`src/rtl/msg_streamer.sv`:
```
// Streams a stored message one character at a time to a busy/strobe transmitter.
// Messages start on request or from a free-running restart timer.
module msg_streamer #(
  parameter int DW             = 8,
  parameter int AW             = 4,
  parameter int RESTART_CLOCKS = 27_000_000
) (
  input  logic          i_clk,
  input  logic          i_reset,
  input  logic          i_wr,
  input  logic [AW-1:0] i_waddr,
  input  logic [DW-1:0] i_wdata,
  input  logic [AW:0]   i_len,
  input  logic          i_start,
  input  logic          i_auto,
  output logic          o_stb,
  output logic [DW-1:0] o_data,
  input  logic          i_busy,
  output logic          o_active,
  output logic          o_done
);

  localparam int            TW        = $clog2(RESTART_CLOCKS);
  localparam logic [TW-1:0] TIMER_MAX = TW'(RESTART_CLOCKS - 1);
  localparam logic [TW-1:0] TIMER_ONE = TW'(1);
  localparam logic [AW:0]   IDX_ONE   = (AW+1)'(1);

  typedef enum logic [1:0] {
    S_IDLE,
    S_LOAD,
    S_SEND
  } state_t;

  state_t        state_q, state_d;
  logic [AW:0]   idx_q, idx_d;
  logic [AW:0]   len_q, len_d;
  logic [DW-1:0] data_q, data_d;
  logic          done_q, done_d;
  logic [TW-1:0] timer_q, timer_d;
  logic          start_ev;

  logic [DW-1:0] mem [2**AW];

  // NOTE: the message buffer is deliberately not reset; a reset only aborts
  // the transfer, and the stored text must survive it.
  always_ff @(posedge i_clk) begin
    if (i_wr) mem[i_waddr] <= i_wdata;
  end

  assign timer_d  = (timer_q == '0) ? TIMER_MAX : timer_q - TIMER_ONE;
  assign start_ev = i_start || (i_auto && (timer_q == '0));

  // NOTE: every signal is given its hold value first so no path through the
  // case statement leaves one unassigned and infers a latch.
  always_comb begin
    state_d = state_q;
    idx_d   = idx_q;
    len_d   = len_q;
    data_d  = data_q;
    done_d  = 1'b0;
    unique case (state_q)
      S_IDLE: begin
        if (start_ev) begin
          if (i_len != '0) begin
            state_d = S_LOAD;
            idx_d   = '0;
            len_d   = i_len;
          end else begin
            done_d = 1'b1;
          end
        end
      end
      S_LOAD: begin
        data_d  = mem[idx_q[AW-1:0]];
        state_d = S_SEND;
      end
      S_SEND: begin
        if (!i_busy) begin
          if (idx_q == len_q - IDX_ONE) begin
            state_d = S_IDLE;
            done_d  = 1'b1;
          end else begin
            idx_d   = idx_q + IDX_ONE;
            state_d = S_LOAD;
          end
        end
      end
      default: state_d = S_IDLE;
    endcase
  end

  // NOTE: state registers use non-blocking assignments so every register
  // samples the pre-edge values of the others.
  always_ff @(posedge i_clk) begin
    if (i_reset) begin
      state_q <= S_IDLE;
      idx_q   <= '0;
      len_q   <= '0;
      data_q  <= '0;
      done_q  <= 1'b0;
      timer_q <= TIMER_MAX;
    end else begin
      state_q <= state_d;
      idx_q   <= idx_d;
      len_q   <= len_d;
      data_q  <= data_d;
      done_q  <= done_d;
      timer_q <= timer_d;
    end
  end

  assign o_stb    = (state_q == S_SEND);
  assign o_active = (state_q != S_IDLE);
  assign o_data   = data_q;
  assign o_done   = done_q;

endmodule
```
`config.mk`:
```
export PLATFORM = asap7
export DESIGN_NAME = msg_streamer
export DESIGN_NICKNAME = d
export VERILOG_FILES = /design/src/rtl/msg_streamer.sv
export SDC_FILE = /design/constraint.sdc
export NUM_CORES = 1
export LEC_CHECK = 0
export BUFFER_PORTS_ARGS = -buffer_cell BUFx2_ASAP7_75t_R
export CAP_MARGIN = 25
export CORE_UTILIZATION = 52
export CORNER = TC
export CTS_CLUSTER_DIAMETER = 5
export DETAILED_ROUTE_END_ITERATION = 16
export PLACE_DENSITY = 0.74
export RECOVER_POWER = 50
export SETUP_SLACK_MARGIN = 50.0
export SLEW_MARGIN = 20
export SYNTH_ARGS = -nofsm -noshare
export SYNTH_HDL_FRONTEND = slang
export SYNTH_SLANG_ARGS = --single-unit
export TNS_END_PERCENT = 50
```
`constraint.sdc`:
```
# times in ps, capacitances in fF
create_clock -name i_clk -period 270 [get_ports i_clk]
set_input_delay 54 -clock i_clk [delete_from_list [all_inputs] [get_ports i_clk]]
set_output_delay 54 -clock i_clk [all_outputs]
set_load 2 [all_outputs]
```
==> results.py, run 1 <==
metrics = {
    "placed_design": {
        "dp_hpwl_mm": 1.56,
        "port_buffers": 33,
        "placedCellCount": 1107,
        "dpl_worst_slack_ps": -19.9,
        "dpl_cell_area_um2": 130,
        "place_congestion": 0.580,
    },
    "routing": {
        "ant_nets": 0,
        "dr_total_vias": 8639,
        "drcViolationCount": 0,
        "drt-total-wl_mm": 2.48,
        "first_pass_iters": 4,
        "drt_iter0_drc": 173,
        "wl_per_cell_um": 2.10,
        "via_per_inst": 7.34,
    },
    "setup_path": {
        "crit_path_end": "idx_q[2]",
        "timing.rr.start": "idx_q[0]",
        "cp.required_ps": 341,
        "worstPathArrival_ps": 363,
        "reg2reg_depth": 6,
        "path_class": "reg2reg",
        "critPathCaptureType": "flop",
        "r2r_end": "idx_q[2]",
        "startpoint": "idx_q[0]",
        "rrSetupSlack_ps": -22,
        "worstPathMaxFanout": 6,
        "start_kind": "flop",
    },
    "logic_synthesis": {
        "synthArstFlopShare_pct": 0,
        "synth_cell_types": 33,
        "syn_inst": 964,
        "avgSynthCellArea_um2": 0.126,
        "ys.warnings.count": 1,
        "ys_seq_area_share_pct": 41.7,
        "ys_ff_latch": 174,
        "synth_area_um2": 122,
        "synth-main-ff-cell": "DFFHQNx1",
        "synth_nets": 987,
    },
    "cells_and_area": {
        "mostFrequentLayoutCell": "DFFHQNx1",
        "utilization_pct": 62.3,
        "areaGrowthSynthToFinish_pct": 17.8,
        "final_cell_area_um2": 143,
        "final_cell_mix": "173 x DFFHQNx1, 121 x NAND2x1, 91 x AO21x1, 79 x INVx1, 78 x NOR2x1",
        "finalNonFillerCells": 1177,
        "layout-drive-gt1-share_pct": 36.0,
        "num-nets-final": 1075,
        "n_antenna_cell": 0,
    },
    "power": {
        "finalPower_mw": 2.33,
        "pwr_density_cell_nw_per_um2": 16200,
        "ir_drop_mv": 5.86,
        "power_leakage_nw": 139,
    },
    "timing": {
        "holdWs_ps": 3.76,
        "fin_crit_sh_pct": 108,
        "timing.setup.tns_ps": -423,
        "setup_viol": 41,
        "rsz0062_at_grt": "true",
        "slew_viol_final": 0,
        "clock.fmax_mhz": 3430,
        "fin_skew_ps": 6.77,
        "setup_ws_ps": -21.6,
        "fin_crit_ps": 292,
        "hold_viol": 0,
        "max-slew-margin-rel_pct": 56.2,
        "tightest_slew_ps": 140,
    },
    "floorplan": {
        "fp-row-count": 56,
        "die_area_um2": 299,
        "die_x_um": 17.3,
        "io_pins": 34,
        "initial_core_util_pct": 52.9,
        "core-area_um2": 230,
        "die_y_um": 17.3,
    },
    "clock_network": {
        "insertion_delay_ps": 87,
        "cts_tree": "built",
        "htreeDepth": 4,
        "clockBufferDepth": 2,
        "clock-root-buffer": "BUFx4",
        "clk_pin_slew_worst_paths_ps": 17,
        "clkSinkCount": 174,
        "cts_made_buffers": 17,
    },
    "run_status": {
        "violations": "negative setup slack",
        "status": "finished, violations left",
    },
    "global_routing": {
        "grt_pass1_wl_mm": 3.78,
        "grt_pass1_vias": 7503,
        "gr-total-overflow": 0,
        "grt_max_degree": 31,
        "track_usage_pct": 9.79,
    },
    "run": {
        "maxCapViolCount": 0,
    },
    "worst_hold_path": {
        "min_path_type": "in2reg",
    },
}
-- sequential cells by signal, indices dropped and copies added, names as in the netlist --
name / count
mem: 128
timer_q: 25
len_q: 5
o_done: 1
idx_q: 5
o_data: 8
state_q: 2
-- logic make-up after synthesis --
logic type	after synthesis	share of synthesized area [%]
DFF	174	41.7
and+or+nand+nor	362	27.1
xor gates and xnor gates	22	2.90
AOI/OAI and AO/OA	244	20.7
buffers and inverters	162	7.59
-- layer usage --
metal / vias to the layer above / routed length (um) / track usage [%]
M3: 471 / 1210 / 19.5
M2: 4722 / 984 / 24.1
M7: - / 0 / 0
M4: 34 / 245 / 2.42
M5: 0 / 34 / 1.68
M1: 3412 / - / -
M6: 0 / 0 / 0
-- layout make-up --
cell class | count | area [um^2]
Inverter | 91 | 4.16
Fill cell | 1117 | 86.8
Sequential cell | 174 | 50.8
Clock buffer | 20 | 4.13
Clock inverter | 12 | 2.65
Tap cell | 112 | 3.27
Timing Repair Buffer | 139 | 15.4
Multi-Input combinational cell | 629 | 63.0
-- worst min-delay path by stage --
stage | endpoint | cells past startpoint | slack (ps) | from
2_1_floorplan | mem[13][5] | 1 | 62 | i_wdata[5]
3_3_place_gp | mem[8][0] | 2 | 67 | mem[8][0]
3_5_place_dp | mem[8][6] | 2 | 66 | mem[8][6]
4_1_cts | len_q[1] | 2 | 0.1 | i_len[1]
5_1_grt | state_q[1] | 3 | 0.02 | i_busy
6_report | state_q[1] | 3 | 4 | i_busy
-- critical path, stage by stage, from the launching register on --
cell,delay (ps)
DFFHQNx3,83
BUFx12f,29
OR5x1,48
AND4x1,23
AOI21x1,17
AO32x1,41
AO211x2,36
-- where the power goes --
group	internal, mW	switching (mW)
Clock	0.350	0.330
Sequential	0.995	0.107
Combinational	0.328	0.218
Total	1.67	0.655
-- timing repair --
item                                   CTS  global route
endpoints found under the hold margin    5             1
gates cloned                             5             4
setup endpoints to repair               56            56
pin swaps                               26            25
setup buffers                           12            11
resized for setup                       59            32
hold buffers                             5             1
-- Yosys cell counts, types with 3 or more instances --
library cell | instances | share of area, %
DFFHQNx1 | 174 | 42
NAND2x1 | 132 | 9.5
AO21x1 | 91 | 6.5
INVx1 | 91 | 3.3
NOR2x1 | 79 | 5.7
OA211x2 | 70 | 6.7
BUFx2 | 69 | 4.1
OA21x2 | 65 | 5.4
OR3x1 | 60 | 4.3
AND3x1 | 45 | 3.2
AND4x1 | 12 | 1.0
XNOR2x2 | 12 | 1.6
AND2x2 | 10 | 0.72
XOR2x2 | 10 | 1.3
AOI21x1 | 7 | 0.67
AO32x1 | 6 | 0.57
AND5x1 | 4 | 0.38
OR2x2 | 4 | 0.29
AND4x2 | 3 | 0.29
OR2x6 | 3 | 0.43
(Power assumes the default switching activity.)
==> inputs of run 2 (changes only) <==
ABC_AREA = 1   (was unset)
ABC_CLOCK_PERIOD_IN_PS = 270   (was unset)
SLEW_MARGIN = unset   (was 20)
==> results.py, run 2 <==
metrics = {
    "floorplan": {
        "io_pins": 34,
        "initial_core_util_pct": 53.2,
        "core-area_um2": 225,
        "die_x_um": 17.2,
        "die_y_um": 17.2,
        "die_area_um2": 294,
        "fp-row-count": 55,
    },
    "routing": {
        "ant_nets": 0,
        "drt-total-wl_mm": 2.38,
        "via_per_inst": 7.10,
        "wl_per_cell_um": 2.05,
        "drcViolationCount": 0,
        "dr_total_vias": 8263,
        "first_pass_iters": 4,
        "drt_iter0_drc": 174,
    },
    "power": {
        "ir_drop_mv": 5.84,
        "finalPower_mw": 2.36,
        "pwr_density_cell_nw_per_um2": 16800,
        "power_leakage_nw": 128,
    },
    "timing": {
        "fin_crit_sh_pct": 101,
        "clock.fmax_mhz": 3670,
        "setup_viol": 6,
        "hold_viol": 0,
        "slew_viol_final": 0,
        "max-slew-margin-rel_pct": 71.9,
        "holdWs_ps": 3.12,
        "rsz0062_at_grt": "true",
        "tightest_slew_ps": 89.8,
        "setup_ws_ps": -2.27,
        "timing.setup.tns_ps": -9.25,
        "fin_skew_ps": 11.1,
        "fin_crit_ps": 272,
    },
    "global_routing": {
        "grt_max_degree": 24,
        "grt_pass1_vias": 7359,
        "grt_pass1_wl_mm": 3.74,
        "track_usage_pct": 9.84,
        "gr-total-overflow": 0,
    },
    "cells_and_area": {
        "multi_input_area_um2": 61.1,
        "n_antenna_cell": 0,
        "num-nets-final": 1063,
        "mostFrequentLayoutCell": "NOR2x1",
        "seqCellArea_um2": 50.8,
        "final.fill_count": 1107,
        "largest_reg_flops": 128,
        "layout-drive-gt1-share_pct": 25.1,
        "regMostFlops": "mem",
        "utilization_pct": 62.7,
        "final_cell_mix": "174 x NOR2x1, 173 x DFFHQNx1, 164 x AO21x1, 70 x BUFx3, 68 x INVx1",
        "areaGrowthSynthToFinish_pct": 17.8,
    },
    "logic_synthesis": {
        "synth-main-ff-cell": "DFFHQNx1",
        "ys_seq_area_share_pct": 42.5,
        "synth_nets": 971,
        "syn_inst": 948,
        "synthTopCellsByArea": "DFFHQNx1 42%, NOR2x1 13%, AO21x1 12%",
        "avgSynthCellArea_um2": 0.126,
        "synthTopCellsByCount": "177 x NOR2x1, 174 x DFFHQNx1, 164 x AO21x1",
        "synth_cell_types": 31,
        "synthArstFlopShare_pct": 0,
        "synth_area_um2": 119,
        "synth_most_common_cell": "NOR2x1",
        "ys_ff_latch": 174,
        "synth_top_area_share_pct": 42.5,
        "synth_largest_area_cell": "DFFHQNx1",
        "ys.warnings.count": 1,
    },
    "setup_path": {
        "path_class": "reg2reg",
        "rrSetupSlack_ps": -2,
        "worstPathArrival_ps": 344,
        "start_kind": "flop",
        "timing.rr.start": "len_q[1]",
        "r2r_end": "idx_q[3]",
        "cp_common_cell": "AOI21x1",
        "cp_slowest_cell": "DFFHQNx1",
        "worstPathMaxFanout": 9,
        "reg2reg_depth": 8,
        "critPathCaptureType": "flop",
        "cpPeakStageDelay_ps": 71,
        "cp.required_ps": 341,
        "crit_chain": "NAND3x1 -> XNOR2x2 -> XOR2x2 -> AOI21x1 -> OAI21x1 -> BUFx6f -> NAND2x2 -> AOI21x1",
    },
    "worst_hold_path": {
        "hp-start": "i_len[2]",
        "worstHoldPathCells": 4,
        "hold_path_end": "len_q[2]",
        "min_path_type": "in2reg",
    },
    "placed_design": {
        "place_congestion": 0.558,
        "dp_hpwl_mm": 1.53,
        "port_buffers": 33,
    },
    "run_status": {
        "status": "finished, violations left",
        "violations": "negative setup slack",
    },
    "clock_network": {
        "clockBufferDepth": 2,
        "clk_pin_slew_worst_paths_ps": 19,
        "htreeDepth": 4,
        "clkSinkCount": 174,
        "insertion_delay_ps": 91,
        "cts_tree": "built",
        "clock-root-buffer": "BUFx4",
        "cts_made_buffers": 17,
    },
    "run": {
        "maxCapViolCount": 0,
    },
}
==> run 2: cell types whose count changed in the layout (fill, tap and decap cells not counted), sizes merged, moves of 36 or more <==
cell	before	now
OA21	65	29
NAND2	132	68
AO21	92	164
NOR2	79	182
OA211	70	3
OR3	60	22
==> run 2: metrics by stage <==
step                cell area (um^2)  setup slack, ps  cells
CTS                              140           -0.823   1149
global route                     141            -11.3   1163
finish                           141            -2.27   1163
detailed placement               128            -4.17   1096
floorplan                        121            -35.7    948
global placement                 128            -2.56   1096
==> run 2: per-layer routing <==
layer  wire length, um  part of all wire (%)  track usage [%]
M6                   0                     0                0
M5                  28                   1.2             1.61
M4                 201                   8.4             2.07
M7                   0                     0                0
M3                1190                    50             20.3
M2                 956                    40             23.6
==> run 2: what timing repair did <==
action	4_1_cts	5_1_grt
pin swaps	54	39
gates resized for setup	65	4
hold buffers	0	3
endpoints found under the setup margin	56	56
setup buffers	14	11
gates cloned	7	0
endpoints found under the hold margin	0	3
==> run 2: cell type report <==
| cell class | instances | area share (%) |
|---|---|---|
| clock buffer | 18 | 2.70 |
| clock inverter | 14 | 2.62 |
| inverter | 76 | 2.53 |
| multi-input combinational | 629 | 43.5 |
| sequential | 174 | 36.1 |
| tap | 110 | 2.28 |
| timing repair buffer | 141 | 10.3 |
| timing repair inverter | 1 | 0.0622 |
==> run 2: cell families after synthesis <==
logic type	count (synthesis)	synth area share, %
buffers and inverters	145	7.07
XOR/XNOR	10	1.34
flip-flops	174	42.5
AO/OA/AOI/OAI	286	23.9
AND/OR/NAND/NOR	333	25.2
==> run 2: how the worst max path moves through the flow <==
stage / start / endpoint / slack, ps
detailed placement: len_q[1] / idx_q[1] / -4
global route: len_q[1] / idx_q[3] / -11
finish: len_q[1] / idx_q[3] / -2
floorplan: timer_q[2] / idx_q[1] / -36
CTS: len_q[1] / idx_q[3] / -0.8
global placement: len_q[1] / idx_q[2] / -3
==> run 2: critical path: cells and delay by family (launching register included) <==
family,cells,cell delay [ps]
buf+inv,1,25
compound gates,3,42
simple gates,2,41
xor+xnor,2,74
flops,1,71
==> run 2: where the power goes <==
part | switching [mW] | internal [mW] | total [mW]
registers | 0.120 | 1.00 | 1.12
logic | 0.234 | 0.300 | 0.534
clock network | 0.357 | 0.342 | 0.699
==> inputs of run 3 (changes only) <==
ABC_CLOCK_PERIOD_IN_PS = 300   (was 270)
PLACE_DENSITY = 0.73   (was 0.74)
clock period = 300 ps   (was 270 ps; I/O delays follow)
==> results.py, run 3 (synthesized netlist as in run 2, its figures left out) <==
metrics = {
    "run_status": {
        "status": "finished, final reports clean",
    },
    "cells_and_area": {
        "n_antenna_cell": 0,
        "num-nets-final": 1037,
        "largest_reg_flops": 128,
        "seqCellArea_um2": 50.8,
        "mostFrequentLayoutCell": "NOR2x1",
        "layout-drive-gt1-share_pct": 22.4,
        "final_cell_mix": "174 x NOR2x1, 172 x DFFHQNx1, 164 x AO21x1, 69 x INVx1, 63 x NAND2x1",
        "multi_input_area_um2": 60.6,
        "final.fill_count": 1166,
        "regMostFlops": "mem",
        "finalNonFillerCells": 1136,
        "areaGrowthSynthToFinish_pct": 13.6,
    },
    "clock_network": {
        "clkSinkCount": 174,
        "cts_tree": "built",
        "htreeDepth": 4,
        "insertion_delay_ps": 88,
        "clock-root-buffer": "BUFx4",
        "clk_pin_slew_worst_paths_ps": 18,
        "cts_hold_buf": 0,
        "clockBufferDepth": 2,
        "cts_made_buffers": 17,
    },
    "floorplan": {
        "io_pins": 34,
        "die_y_um": 17.2,
        "initial_core_util_pct": 53.2,
        "die_area_um2": 294,
        "core-area_um2": 225,
        "fp-row-count": 55,
        "die_x_um": 17.2,
    },
    "routing": {
        "drt_iter0_drc": 133,
        "drcViolationCount": 0,
        "m4_length_um": 179,
        "wl_per_cell_um": 1.99,
        "ant_nets": 0,
        "drt-total-wl_mm": 2.27,
        "dr_total_vias": 7967,
        "wl_m3_mm": 1.14,
        "via_per_inst": 7.01,
        "m2_length_um": 923,
        "first_pass_iters": 4,
        "top_layer": "M5",
    },
    "placed_design": {
        "port_buffers": 33,
        "placedCellCount": 1065,
        "place_congestion": 0.558,
        "dp_hpwl_mm": 1.45,
    },
    "power": {
        "power_leakage_nw": 119,
        "switching_share_pct": 26.8,
        "ir_drop_mv": 6.12,
        "seqPwrFrac_pct": 46.7,
        "intPower_mw": 1.59,
        "pwr_density_cell_nw_per_um2": 16000,
        "power.share.combinational_pct": 21.4,
        "clockPowerShare_pct": 31.9,
        "netSwitchingPower_mw": 0.582,
    },
    "setup_path": {
        "cpPeakStageDelay_ps": 72,
        "rrSetupSlack_ps": 18,
        "cp.required_ps": 370,
        "crit_chain": "BUFx3 -> NAND2x1 -> NOR2x1 -> NOR3x1 -> OAI21x1 -> NOR2x1 -> AOI21x1 -> OAI21x1 -> BUFx6f -> AND2x2 -> NOR2x2",
        "worstPathArrival_ps": 352,
        "critPathCaptureType": "flop",
        "path_class": "reg2reg",
        "cp_slowest_cell": "DFFHQNx1",
        "reg2reg_depth": 11,
        "start_kind": "flop",
        "worstPathMaxFanout": 9,
    },
    "global_routing": {
        "grt_max_degree": 29,
        "track_usage_pct": 9.31,
        "grt_pass1_vias": 7305,
        "grt_pass1_wl_mm": 3.58,
        "gr-total-overflow": 0,
    },
    "worst_hold_path": {
        "worstHoldPathCells": 4,
        "min_path_type": "in2reg",
    },
    "timing": {
        "setup_viol": 0,
        "fin_crit_ps": 282,
        "rsz0062_at_grt": "true",
        "holdWs_ps": 10.2,
        "hold_viol": 0,
        "slew_viol_final": 0,
        "max-slew-margin-rel_pct": 59.7,
        "fin_skew_ps": 7.60,
        "tightest_slew_ps": 129,
        "fin_crit_sh_pct": 93.9,
        "clock.fmax_mhz": 3550,
    },
    "run": {
        "maxCapViolCount": 0,
    },
}
run 3: critical path, delay by kind of cell, from the launching register on:
kind | cells | cell delay, ps
buffers and inverters | 2 | 53
AND/OR/NAND/NOR | 6 | 89
flip-flops | 1 | 72
AO/OA/AOI/OAI | 3 | 49
run 3: power by group through the flow:
stage          sequential, mW  clock [mW]  combinational, mW
2_1_floorplan            1.03           0              0.396
3_3_place_gp             1.04           0              0.438
3_5_place_dp             1.04           0              0.441
4_1_cts                  1.01       0.696              0.461
5_1_grt                  1.02       0.715              0.488
6_report                 1.01       0.693              0.464
run 3: per-layer routing:
| metal | global-route usage, % | vias up |
|---|---|---|
| M7 | 0 | - |
| M6 | 0 | 0 |
| M5 | 1.53 | 0 |
| M4 | 2.28 | 28 |
| M3 | 19.0 | 335 |
| M2 | 22.3 | 4353 |
| M1 | - | 3251 |
run 3: worst paths after layout:
check | to | from
hold / removal | len_q[3] | i_len[3]
hold reg to reg | len_q[4] | len_q[4]
setup / recovery | idx_q[4] | len_q[1]
setup reg to reg | idx_q[4] | len_q[1]
run 3: repair_timing:
action / in CTS / in global routing
setup buffers: 27 / 9
pin swaps: 11 / 12
gates resized for setup: 28 / 10
gates cloned: 3 / 1
setup endpoints to repair: 45 / 46
run 3: cell type report:
cell class / instances / share of cell area (%)
multi-input combinational: 629 / 44.6
sequential: 174 / 37.4
timing repair buffer: 115 / 7.98
clock buffer: 26 / 4.33
inverter: 76 / 2.62
tap: 110 / 2.36
clock inverter: 5 / 0.559
timing repair inverter: 1 / 0.0752
run 3: stage by stage:
stage / setup slack (ps) / power (mW) / util (%) / setup TNS (ps) / instance area, um^2
detailed placement: -0.327 / 1.48 / 55.3 / -0.327 / 124
finish: 18.2 / 2.17 / 60.4 / 0 / 136
CTS: 22.7 / 2.17 / 59.9 / 0 / 135
global placement: 2.81 / 1.48 / 55.3 / 0 / 124
floorplan: -5.70 / 1.42 / - / -22.5 / 120
global route: 8.95 / 2.22 / 60.4 / 0 / 136
